[config.mk]
export PLATFORM = ihp-sg13g2
export DESIGN_NAME = priority_grant_sequencer
export DESIGN_NICKNAME = d
export VERILOG_FILES = /design/src/rtl/priority_grant_sequencer.sv
export SDC_FILE = /design/constraint.sdc
export NUM_CORES = 1
export LEC_CHECK = 0
export BUFFER_PORTS_ARGS = -buffer_cell sg13g2_buf_2
export CORE_MARGIN = 17
export CORE_UTILIZATION = 55
export CTS_BUF_LIST = sg13g2_buf_2 sg13g2_buf_4 sg13g2_buf_8
export CTS_CLUSTER_DIAMETER = 80
export DETAILED_ROUTE_END_ITERATION = 8
export PLACE_DENSITY = 0.84
export SKIP_LAST_GASP = 1
export SLEW_MARGIN = 10
export SYNTH_ARGS = -nofsm -noshare
export SYNTH_HDL_FRONTEND = slang
export SYNTH_SLANG_ARGS = --single-unit
[constraint.sdc]
create_clock -name clk -period 1.3 [get_ports clk]
set_input_delay 0.065 -clock clk [delete_from_list [all_inputs] [get_ports clk]]
set_output_delay 0.065 -clock clk [all_outputs]
set_load 0.02 [all_outputs]
[src/rtl/priority_grant_sequencer.sv]
`default_nettype none
// +----------------------------------------------------------------------------+
// | priority_grant_sequencer: encoder result -> offer/hold/release transaction  |
// | Rev 1.0  initial release                                                   |
// +----------------------------------------------------------------------------+
module priority_grant_sequencer #(
  parameter int NUM_REQ  = 8,
  parameter int IDX_W    = 3,
  parameter int MAX_HOLD = 16
) (
  input  logic               clk,
  input  logic               rst,
  input  logic               enc_valid,
  input  logic [IDX_W-1:0]   enc_index,
  output logic               grant_valid,
  input  logic               grant_ready,
  output logic [IDX_W-1:0]   grant_index,
  output logic [NUM_REQ-1:0] grant,
  // "release" is a reserved word in SystemVerilog, hence the longer name
  input  logic               grant_release,
  output logic [NUM_REQ-1:0] clear_req,
  output logic               timeout,
  output logic               err_index,
  output logic               busy
);

  localparam int CNT_W = $clog2(MAX_HOLD);
  localparam logic [CNT_W-1:0] HOLD_LAST = CNT_W'(MAX_HOLD - 1);
  localparam logic [NUM_REQ-1:0] ONE = {{(NUM_REQ-1){1'b0}}, 1'b1};

  typedef enum logic [1:0] {
    S_IDLE  = 2'd0,
    S_OFFER = 2'd1,
    S_HOLD  = 2'd2,
    S_DONE  = 2'd3
  } state_t;

  state_t           state;
  logic [CNT_W-1:0] hold_cnt;
  logic             index_ok;

  assign index_ok = (32'(enc_index) < NUM_REQ);

  always_ff @(posedge clk) begin
    if (rst) begin
      state       <= S_IDLE;
      hold_cnt    <= '0;
      grant_index <= '0;
      grant_valid <= 1'b0;
      grant       <= '0;
      clear_req   <= '0;
      timeout     <= 1'b0;
      err_index   <= 1'b0;
      busy        <= 1'b0;
    end else begin
      clear_req <= '0;
      timeout   <= 1'b0;
      err_index <= 1'b0;
      case (state)
        S_IDLE: begin
          if (enc_valid) begin
            if (index_ok) begin
              grant_index <= enc_index;
              grant_valid <= 1'b1;
              busy        <= 1'b1;
              state       <= S_OFFER;
            end else begin
              err_index <= 1'b1;
            end
          end
        end
        S_OFFER: begin
          if (grant_ready) begin
            grant_valid <= 1'b0;
            grant       <= ONE << grant_index;
            hold_cnt    <= '0;
            state       <= S_HOLD;
          end
        end
        S_HOLD: begin
          // Release takes priority over expiry arriving in the same cycle.
          if (grant_release || hold_cnt == HOLD_LAST) begin
            grant     <= '0;
            clear_req <= ONE << grant_index;
            timeout   <= ~grant_release;
            state     <= S_DONE;
          end else begin
            hold_cnt <= hold_cnt + 1'b1;
          end
        end
        S_DONE: begin
          busy  <= 1'b0;
          state <= S_IDLE;
        end
        default: state <= S_IDLE;
      endcase
    end
  end

endmodule
`default_nettype wire
## After elaboration in Yosys (flattened, before gate mapping)

Index checks and enable logic that the tools add are counted.

| storage, ports and cells | value |
|---|---|
| register bits after elaboration | 28 |
| input port bits | 8 |
| output and inout bits | 23 |
| word-level logic and storage cells | 47 |

| cells by class | value |
|---|---|
| add/subtract/negate cells | 1 |
| eq/ne operators | 8 |
| shift-type cells | 1 |
| multiplexer cells | 14 |
| bitwise logic cells | 3 |
| reduce and logical (&&, ||, !) cells | 12 |

Operators by type and width:

| operator | number |
|---|---|
| 8-bit 2-to-1 mux | 2 |
| 8-bit case mux with 2 select lines | 1 |
| 3-bit AND reduction | 4 |
| 4-bit 2-to-1 mux | 2 |
| 2-bit inequality test (second input constant) | 4 |
| 2-bit case mux with 4 select lines | 1 |
| 4-bit case mux with 2 select lines | 1 |
| 1-bit by 3-bit << shifter with 8-bit output (first input constant) | 1 |
| 2-bit 2-to-1 mux | 3 |
| 2-bit nonzero test | 3 |
| 4-bit by 1-bit adder with 4-bit output (second input constant) | 1 |
| 2-bit == test (second input constant) | 2 |
| 4-bit == test (second input constant) | 1 |
| 1-bit case mux with 2 select lines | 2 |
| 2-bit AND reduction | 2 |
| 1-bit inverter | 3 |
| 3-bit OR reduction | 1 |
| 2-bit by 1-bit == test with 1-bit output (second input constant) | 1 |
| 2-bit logical NOT | 1 |
| 1-bit 2-to-1 mux | 2 |
| 1-bit logical OR | 1 |

## Logic depth before layout (Yosys ltp)

Gate-level depths: netlist of run 1.

| logic depth | value |
|---|---|
| depth after elaboration | 4 |
| depth in mapped cells | 5 |
| gate-level depth less buffers | 4 |

## Least setup slack after synthesis of run 1

OpenSTA, ideal clock, no wires.

| path | value |
|---|---|
| path kind | register -> register |
| from | register state[0] |
| to | register grant[0] |
| setup time | 0.126 ns |
| arrival time | 0.803 ns |
| required time | 1.174 ns |
| slack | 0.371 ns |
| stages on the path, launching flop included | 6 |
| buffers on the path | 1 |
| clock period less this slack | 0.929 ns |
| cell sequence | dfrbpq_1 -> buf_8 -> nand3b_1 -> a22oi_1 -> nand2b_1 -> a21oi_1 |

| on the way | value |
|---|---|
| longest elaborated chain between the ends | 3 |
| elaborated cells between the ends (all ways) | 7 |
| classes of those cells | 4 x eq/ne; 1 x mux; 2 x reduce/logical |

RTL lines:

| what | RTL line | source |
|---|---|---|
| from (decl) | 38 | `state_t state;` |
| from (signal assigned) | 46 | `state <= S_IDLE;` |
| from (signal assigned) | 66 | `state <= S_OFFER;` |
| from (signal assigned) | 77 | `state <= S_HOLD;` |
| 2-bit == test or 2-bit by 1-bit == test with 1-bit output (tied branches) | 59 | `case (state)` |
| 2-bit inequality test (no line) or 2-bit nonzero test (tied branches) | n/a |  |
| 3-bit AND reduction (no line) | n/a |  |
| to (signal assigned) | 75 | `grant <= ONE << grant_index;` |
| to (decl) | 18 | `output logic [NUM_REQ-1:0] grant,` |

Parallel ways exist; a longest one is shown, timed or not.
A chain may end at the register's enable or synchronous reset.

## Worst setup path after layout of run 1

| path | value |
|---|---|
| from | register hold_cnt[2] |
| to | register grant[0] |

| on the way | value |
|---|---|
| longest elaborated chain between the ends | 4 |

RTL lines:

| what | RTL line | source |
|---|---|---|
| from (decl) | 39 | `logic [CNT_W-1:0] hold_cnt;` |
| from (signal assigned) | 88 | `hold_cnt <= hold_cnt + 1'b1;` |
| 4-bit == test | 82 | `if (grant_release \|\| hold_cnt == HOLD_LAST) begin` |
| 1-bit logical OR | 82 |  |
| 2-bit inequality test (no line) | n/a |  |
| 3-bit AND reduction (no line) | n/a |  |

No other way between the ends.

==> run metrics, run 1 <==
Data required, critical path between 1000 and 1500 ps; largest net degree at the start of global routing 9; GR Util Metal4 0.00103; core area 3860 um2; Cell Chain, Critical Path nand4_1 > a22oi_1 > nand2b_1 > a21oi_1; Finished Cell Area between 2000 and 3000 um2; Starting Density 0.594; sequential cell area fraction in the yosys report 0.599; WL/cell roughly 20 um; vias 1041; total routed wirelength just under 4000 um; Global Route Usage Sum 0.0615; Synth-to-Final Area Change 22.3%; first-pass GRT wire length around 6400 um; Final period util 0.907; DIE AREA between 9000 and 10000 um2; Metal2 usage 0.161; actual slew at the worst max-slew pin slightly below 300 ps; insertion delay to the later sink of the worst-skew pair about 200 ps; pwr/cell area 557 nW/um2; I/O Pins 31; final layout net count about 210; Synth cell types 19; Post-Syn Area 2290 um2; GR Util Metal3 0.0928; share of cells above drive strength 1 0.173; GP Congestion around 0.50; HP Start enc_index[2]; Root Buffer buf_2; CTS Buf Count 5; ant diodes 0; worst-case clock buffer depth 2; crit start category flop; Crit Path Class flop to flop; initial antenna violation count 0; crit path time final between 1000 and 1500 ps; total power ~1.6 mW; Hold Path Class input pin to flop; H-tree Lvls 2; CP endpoint kind flop; post-synth top area cell dfrbpq_1; cells after synthesis about 130; Warnings, synthesis 1; vias in the first global route ~1100; R2R Path Start hold_cnt[2]; Yosys reg bits 28; Cell Rows 16; most frequent cells after synthesis dfrbpq_1, a21oi_1, nand2b_1; crit path launch hold_cnt[2]; ranking of synthesized cells by area dfrbpq_1, a21oi_1, nand2b_1, nor2_1, nand3_1; Avg Inst Size Synth 17.1 um2; Yosys top cell area share 0.599; achievable frequency 848 MHz; grt total ovfl 0; placed inst area roughly 2700 um2; max-cap violation count 0; chip height approximately 100 um; vias per cell between 5 and 6; Final HPWL DP between 3000 and 4000 um; Critical Path Fanout Max 8; slowest CP cell a22oi_1; Starting DRT DRC Count 43; clock-pin transition on the worst setup and hold timing paths around 80 ps; status completed; Detailed Routing Iterations Pass 1 4; Slew Limit Fails 0; ys flop type dfrbpq_1; RSZ-0062 raised after global routing no; Fin. Hold Viols 0; die extent in x 98.6 um; setup violators final 0; CP arrival ~1300 ps; max-fanout violation count 0; quantity of I/O buffers inserted on ports 29; Sink Count 28; tap cells 0; top-count cell post-synth dfrbpq_1; Max-slew headroom 0.883; Post-CTS Setup Repair Bufs 0; Pleak 77.7 nW; post-route antenna net violation count 0; CTS tree done; DR DRC count 0; Layout Skew slightly below 9 ps; Critical Path Max Stage Delay ~320 ps; GRT busiest layer Metal2; VDD IR max 3.80 mV; final setup TNS 0 ps
## layout make-up
class | instances | area (um2)
Clock buffer | 5 | 45.4
Fill cell | 187 | 1060
Inverter | 6 | 32.7
Multi-Input combinational cell | 92 | 813
Sequential cell | 28 | 1370
Tie cell | 29 | 210
Timing Repair Buffer | 37 | 330
## worst max-delay path: cells and delay by family, from the launching register on
| kind | cells | cell delay (ps) |
|---|---|---|
| compound gates | 2 | 390 |
| flops | 1 | 250 |
| simple gates | 2 | 430 |
## layer usage
layer   wire length, um  up-vias
Metal5                0        -
Metal1                -      571
Metal3             1690       23
Metal2             2170      447
Metal4               92        0
## cells by family after synthesis
logic type      share of synthesized area
flops                               0.599
compound gates                      0.109
other cells                       0.00633
simple gates                        0.245
buf+inv                            0.0404
## sequential cells by signal, indices dropped and copies added (netlist names)
register	flops
grant_valid	1
grant	8
clear_req	8
grant_index	3
state	2
busy	1
hold_cnt	4
timeout	1
## timing repair
action                    in CTS  in global routing
hold endpoints to repair       0                  3
hold buffers                   0                  1
resized for setup              0                  0
## power by group
part / switching [mW] / internal [mW]
logic: 0.0791 / 0.0516
clock network: 0.159 / 0.0775
registers: 0.0126 / 1.18
## cells in the final DEF, fill, tap and decap left out, drive strengths merged, types with 6 or more instances in the layout
| master | instances |
|---|---|
| dfrbpq | 28 |
| buf | 41 |
| tiehi | 28 |
| nand2 | 9 |
| nor2 | 14 |
| o21ai | 6 |
| nand2b | 15 |
| inv | 6 |
| nand3 | 10 |
| a21oi | 18 |
## final timing paths
kind                    end  slack, ps  cells past startpoint
max                grant[0]        120                      4
min          grant_index[2]         30                      3
max reg2reg        grant[0]        120                      4
min reg2reg        grant[5]        320                      2
## stage by stage
step	cells	hold slack [ps]	utilization	worst slack, ps
floorplan	161	126	-	371
global route	197	1.90	0.726	4.29
detailed placement	191	237	0.710	173
global placement	191	227	0.710	242
CTS	196	11.3	0.722	148
finish	197	26.6	0.726	121
Note: power is estimated with default switching activity, not from simulation.
==> inputs of run 2 (changes only) <==
--- a/config.mk
+++ b/config.mk
@@ -7,11 +7,11 @@
 export LEC_CHECK = 0
 export BUFFER_PORTS_ARGS = -buffer_cell sg13g2_buf_2
 export CORE_MARGIN = 17
-export CORE_UTILIZATION = 55
+export CORE_UTILIZATION = 40
 export CTS_BUF_LIST = sg13g2_buf_2 sg13g2_buf_4 sg13g2_buf_8
 export CTS_CLUSTER_DIAMETER = 80
 export DETAILED_ROUTE_END_ITERATION = 8
-export PLACE_DENSITY = 0.84
+export PLACE_DENSITY = 0.67
 export SKIP_LAST_GASP = 1
 export SLEW_MARGIN = 10
 export SYNTH_ARGS = -nofsm -noshare
==> run 2 against run 1 <==
Against the previous run:
- die area up 24%
- flip-flop and latch count unchanged
- fmax grew 3.0%
- sequential power is essentially flat
- clock power grew 32%
- via count is 1.3% higher
- sequential share of layout area down 0.19 points
- hold slack better by 9.7 ps
- largest power group unchanged
- highest routed layer unchanged
==> run metrics, run 2 (synthesis gave the netlist of run 1 again) <==
commonest non-fill, non-tap cells in the layout buf_2, dfrbpq_1, tiehi (unchanged); Cell Rows 19 (was 16); actual slew at the worst max-slew pin 290 ps (was 295 ps); Metal2 Wirelength 2300 um (was 2170 um); # resized after CTS 0 (unchanged); Pleak 168 nW (was 77.7 nW); vias per cell 5.38 (was 5.28); CP endpoint kind flop (unchanged); vias 1055 (was 1041); share of cells above drive strength 1 0.173 (about the same); pre-CTS setup slack 178 ps (was 173 ps); max-fanout violation count 0 (unchanged); Post-CTS Setup Repair Bufs 0 (unchanged); vias in the first global route 1099 (was 1070); first-pass GRT wire length 6830 um (was 6440 um); Final period util 0.880 (was 0.907); total power 1.64 mW (was 1.56 mW); Metal4 routed WL 89 um (was 92 um); RSZ-0062 raised after global routing no (unchanged); Cell Chain, Critical Path nand4_1 > a22oi_1 > nand2b_1 > a21oi_1 (unchanged); Layout Skew 3.63 ps (was 8.83 ps); Critical Path Max Stage Delay 320 ps (about the same); core area 5410 um2 (was 3860 um2); CP arrival 1220 ps (was 1260 ps); CTS Hold Buffers Added 0 (unchanged); achievable frequency 874 MHz (was 848 MHz); Sink Count 28 (unchanged); Critical Path Fanout Max 8 (unchanged); I/O Pins 31 (unchanged); top flop regs clear_req (8), grant (8), hold_cnt (4) (unchanged); pwr/cell area 584 nW/um2 (was 557 nW/um2); clock-pin transition on the worst setup and hold timing paths 50 ps (was 80 ps); hold depth 3 (unchanged); post-route antenna net violation count 0 (unchanged); Crit Path Class flop to flop (unchanged); grt total ovfl 0 (unchanged); crit path time final 1140 ps (was 1180 ps); Fin. Hold Viols 0 (unchanged); worst-case clock buffer depth 2 (unchanged); VDD IR max 3.27 mV (was 3.80 mV); slowest CP cell a22oi_1 (unchanged); setup violators final 0 (unchanged); insertion delay to the later sink of the worst-skew pair 200 ps (about the same); CTS tree done (unchanged); Final WS setup 156 ps (was 121 ps); crit start category flop (unchanged); R2R Path Start hold_cnt[2] (unchanged); Hold Crit Endpoint grant_index[0] (was grant_index[2]); max-cap violation count 0 (unchanged); CP bufs+invs 0 (unchanged); Max-slew headroom 0.884 (was 0.883); WL/cell 20.7 um (was 20.1 um); Hold Path Class input pin to flop (unchanged); ant diodes 0 (unchanged); Slew Limit Fails 0 (unchanged); commonest non-fill, non-tap cell in the layout buf_2 (unchanged); final layout net count 206 (was 207); tap cells 0 (unchanged); Root Buffer buf_4 (was buf_2); largest net degree at the start of global routing 9 (unchanged); Data required, critical path 1380 ps (was 1390 ps); Global Route Usage Sum 0.0512 (was 0.0615); Synth-to-Final Area Change 22.8% (was 22.3%); Worst R2R End grant[2] (was grant[0]); DR DRC count 0 (unchanged); wire length on Metal3 1670 um (was 1690 um); H-tree Lvls 2 (unchanged); FF-to-FF setup slack 160 ps (was 120 ps); chip height 110 um (was 98.6 um); DIE AREA 12000 um2 (was 9710 um2); # fillers 332 (was 187); Top Family by Delay on Critical Path simple AND/OR/NAND/NOR gates (unchanged); HP Start enc_index[0] (was enc_index[2]); quantity of I/O buffers inserted on ports 29 (unchanged); initial antenna violation count 0 (unchanged); final setup TNS 0 ps (unchanged); CTS Buf Count 5 (unchanged); total routed wirelength 4060 um (was 3960 um); Final HPWL DP 3300 um (was 3200 um); Detailed Routing Iterations Pass 1 4 (unchanged); die extent in x 110 um (was 98.6 um); GP Congestion 0.504 (was 0.498); Worst Reg-to-Reg Cells 4 (unchanged); status completed (unchanged); Starting Density 0.423 (was 0.594); Starting DRT DRC Count 125 (was 43)
## run 2: cell count changes in the layout (fill, tap and decap cells not counted), sizes merged
cell,previous run,this run
dlygate4sd3,1,0
## run 2: layout make-up
cell class,instances,area (um2),area share
sequential,28,1370,0.487
multi-input combinational,92,813,0.289
timing repair buffer,36,314,0.112
tie,29,210,0.0748
clock buffer,5,72.6,0.0258
inverter,6,32.7,0.0116
## run 2: worst max path at each step
stage	start	end	slack (ps)	cells past startpoint
6_report	hold_cnt[2]	grant[2]	160	4
3_5_place_dp	hold_cnt[0]	grant[2]	180	4
2_1_floorplan	state[0]	grant[0]	370	5
5_1_grt	hold_cnt[0]	clear_req[4]	10	4
3_3_place_gp	hold_cnt[0]	grant[0]	260	4
4_1_cts	hold_cnt[0]	grant[2]	160	4
## run 2: report_power, final
group / internal, mW / switching [mW]
Clock: 0.142 / 0.170
Combinational: 0.0500 / 0.0776
Sequential: 1.19 / 0.0128
## run 2: stage by stage
step                instance area (um2)  instances  utilization  hold slack (ps)
global route                       2810        196        0.520             25.8
global placement                   2740        191        0.507              239
detailed placement                 2740        191        0.507              245
CTS                                2810        196        0.520             31.3
floorplan                          2490        161            -              126
finish                             2810        196        0.520             36.3
## run 2: worst min-delay path, stage by stage
cell and delay, ps:
buf_2 60, nand2_1 30, a21oi_1 50
## run 2: routing by layer
metal   GRT usage  share of wire
Metal2      0.142           0.57
Metal3     0.0722           0.41
Metal4          0          0.022
Metal5          0              0
==> inputs of run 3 (changes only) <==
--- a/config.mk
+++ b/config.mk
@@ -8,12 +8,12 @@
 export BUFFER_PORTS_ARGS = -buffer_cell sg13g2_buf_2
 export CORE_MARGIN = 17
 export CORE_UTILIZATION = 40
-export CTS_BUF_LIST = sg13g2_buf_2 sg13g2_buf_4 sg13g2_buf_8
+export CTS_BUF_LIST = sg13g2_buf_8
 export CTS_CLUSTER_DIAMETER = 80
 export DETAILED_ROUTE_END_ITERATION = 8
 export PLACE_DENSITY = 0.67
+export SETUP_SLACK_MARGIN = 0.3
 export SKIP_LAST_GASP = 1
-export SLEW_MARGIN = 10
 export SYNTH_ARGS = -nofsm -noshare
 export SYNTH_HDL_FRONTEND = slang
 export SYNTH_SLANG_ARGS = --single-unit
==> run 3 against run 2 <==
Against the previous run:
- via count increased by 3.2%
- final cell count rose by 6.1%
- clock-buffer cell count unchanged
- hold slack gained 57 ps
- clock skew is 2.3 ps lower
- critical path depth grew 2
- setup slack improved by 130 ps
- first-iteration DRC count is 26% lower
- combinational power is 6% higher
- critical endpoint is now grant[7]
- largest cell class unchanged
- largest power group unchanged
==> run metrics, run 3 (synthesis gave the netlist of run 1 again) <==
status completed (unchanged); share of cells above drive strength 1 0.231 (was 0.173); Hold Crit Endpoint grant_index[0] (unchanged); VDD IR max 4.77 mV (was 3.27 mV); die extent in x 110 um (unchanged); Sink Count 28 (unchanged); Hold Path Class input pin to flop (unchanged); DR DRC count 0 (unchanged); Fin. Hold Viols 0 (unchanged); largest net degree at the start of global routing 9 (unchanged); worst-case clock buffer depth 2 (unchanged); Starting DRT DRC Count 93 (was 125); Starting Density 0.423 (unchanged); Critical Path Max Stage Delay 200 ps (was 320 ps); Finished Layout Cells 208 (was 196); crit path time final 1010 ps (was 1140 ps); max-cap violation count 0 (unchanged); Crit path top cell by count buf_2; post-route antenna net violation count 0 (unchanged); HP Start enc_index[0] (unchanged); RSZ-0062 raised after global routing yes (was no); initial antenna violation count 0 (unchanged); insertion delay to the later sink of the worst-skew pair 140 ps (was 200 ps); first-pass GRT wire length 6980 um (was 6830 um); vias per cell 5.24 (was 5.38); Pleak 162 nW (was 168 nW); ant diodes 0 (unchanged); grt total ovfl 0 (unchanged); final layout net count 218 (was 206); Data required, critical path 1320 ps (was 1380 ps); pwr/cell area 608 nW/um2 (was 584 nW/um2); Crit Path Class flop to flop (unchanged); Global Route Usage Sum 0.0527 (was 0.0512); Worst R2R End grant[7] (was grant[2]); Final period util 0.778 (was 0.880); core area 5410 um2 (unchanged); Detailed Routing Iterations Pass 1 4 (unchanged); CP arrival 1030 ps (was 1220 ps); total routed wirelength 4310 um (was 4060 um); achievable frequency 989 MHz (was 874 MHz); Critical Path Fanout Max 8 (unchanged); Root Buffer buf_8 (was buf_4); tap cells 0 (unchanged); WL/cell 20.7 um (about the same); R2R Path Start hold_cnt[1] (was hold_cnt[2]); Cell Chain, Critical Path nand4_1 > buf_2 > a22oi_1 > buf_2 > nand2b_1 > a21oi_1 (was nand4_1 > a22oi_1 > nand2b_1 > a21oi_1); Placed Cells 191 (unchanged); GP Congestion 0.504 (unchanged); vias 1089 (was 1055); quantity of I/O buffers inserted on ports 29 (unchanged); commonest non-fill, non-tap cell in the layout buf_2 (unchanged); final setup TNS 0 ps (unchanged); CP endpoint kind flop (unchanged); vias in the first global route 1131 (was 1099); CTS tree done (unchanged); Layout Skew 1.37 ps (was 3.63 ps); Worst Reg-to-Reg Cells 6 (was 4); Final HPWL DP 3300 um (unchanged); final core area utilization 0.553 (was 0.520); CP bufs+invs 2 (was 0); clock-pin transition on the worst setup and hold timing paths 30 ps (was 50 ps); hold depth 3 (unchanged); setup violators final 0 (unchanged); DIE AREA 12000 um2 (unchanged); wire length on Metal3 1700 um (was 1670 um); crit start category flop (unchanged); I/O Pins 31 (unchanged); chip height 110 um (unchanged); Synth-to-Final Area Change 30.7% (was 22.8%); slowest CP cell dfrbpq_2 (was a22oi_1); commonest non-fill, non-tap cells in the layout buf_2, tiehi, dfrbpq_1 (was buf_2, dfrbpq_1, tiehi); Cell Rows 19 (unchanged); H-tree Lvls 2 (unchanged); top flop regs clear_req (8), grant (8), hold_cnt (4) (unchanged); Metal4 routed WL 107 um (was 89 um); Metal2 Wirelength 2510 um (was 2300 um); FF-to-FF setup slack 290 ps (was 160 ps); Top Family by Delay on Critical Path buffers and inverters (was simple AND/OR/NAND/NOR gates); Max-slew headroom 0.931 (was 0.884); actual slew at the worst max-slew pin 174 ps (was 290 ps); CTS Hold Buffers Added 0 (unchanged); Slew Limit Fails 0 (unchanged); max-fanout violation count 0 (unchanged); CTS Buf Count 5 (unchanged)
[run 3: cell count changes in the layout (fill, tap and decap cells not counted), sizes merged]
cell	change
buf	+12
[run 3: worst reg2reg max path: stages, from the launching register on]
cell and delay (ps):
dfrbpq_2 200, nand4_1 170, buf_2 130, a22oi_1 80, buf_2 140, nand2b_1 90
a21oi_1 70
[run 3: report_power, final]
group / total (mW) / switching, mW / internal [mW]
clock: 0.478 / 0.194 / 0.284
sequential: 1.21 / 0.0134 / 1.20
combinational: 0.136 / 0.0815 / 0.0540
[run 3: cell type report]
| class | count | area, um2 |
|---|---|---|
| flip-flops and latches | 28 | 1380 |
| tie cells | 29 | 210 |
| multi-input cells | 92 | 844 |
| fillers | 317 | 2420 |
| repair buffers | 48 | 414 |
| inverters | 6 | 32.7 |
| clock buffers | 5 | 118 |
[run 3: routing by layer]
metal | vias to the layer above | GRT usage | share of wire
Metal3 | 21 | 0.0743 | 0.39
Metal2 | 471 | 0.146 | 0.58
Metal4 | 0 | 0 | 0.025
Metal1 | 597 | - | -
Metal5 | - | 0 | 0
[run 3: timing repair]
item,in CTS,in global routing
pin swaps,2,12
setup buffers,4,8
resized for setup,2,10
gates cloned,0,0
setup endpoints to repair,19,19
[run 3: through the flow]
| stage | total power [mW] | instance area [um2] | hold slack [ps] | worst slack [ps] |
|---|---|---|---|---|
| 6_report | 1.82 | 3000 | 93.0 | 288 |
| 4_1_cts | 1.83 | 2900 | 88.1 | 314 |
| 3_3_place_gp | 1.34 | 2740 | 239 | 262 |
| 2_1_floorplan | 1.31 | 2490 | 126 | 371 |
| 5_1_grt | 1.89 | 3000 | 90.4 | 244 |
| 3_5_place_dp | 1.35 | 2740 | 245 | 178 |
[run 3: worst max-delay path by stage]
stage | cells after the start | slack, ps | from | endpoint
after global placement | 4 | 260 | hold_cnt[0] | grant[0]
after detailed placement | 4 | 180 | hold_cnt[0] | grant[2]
after global routing | 6 | 240 | hold_cnt[1] | grant[2]
final | 6 | 290 | hold_cnt[1] | grant[7]
after CTS | 6 | 310 | hold_cnt[2] | grant[2]
after floorplan | 5 | 370 | state[0] | grant[0]
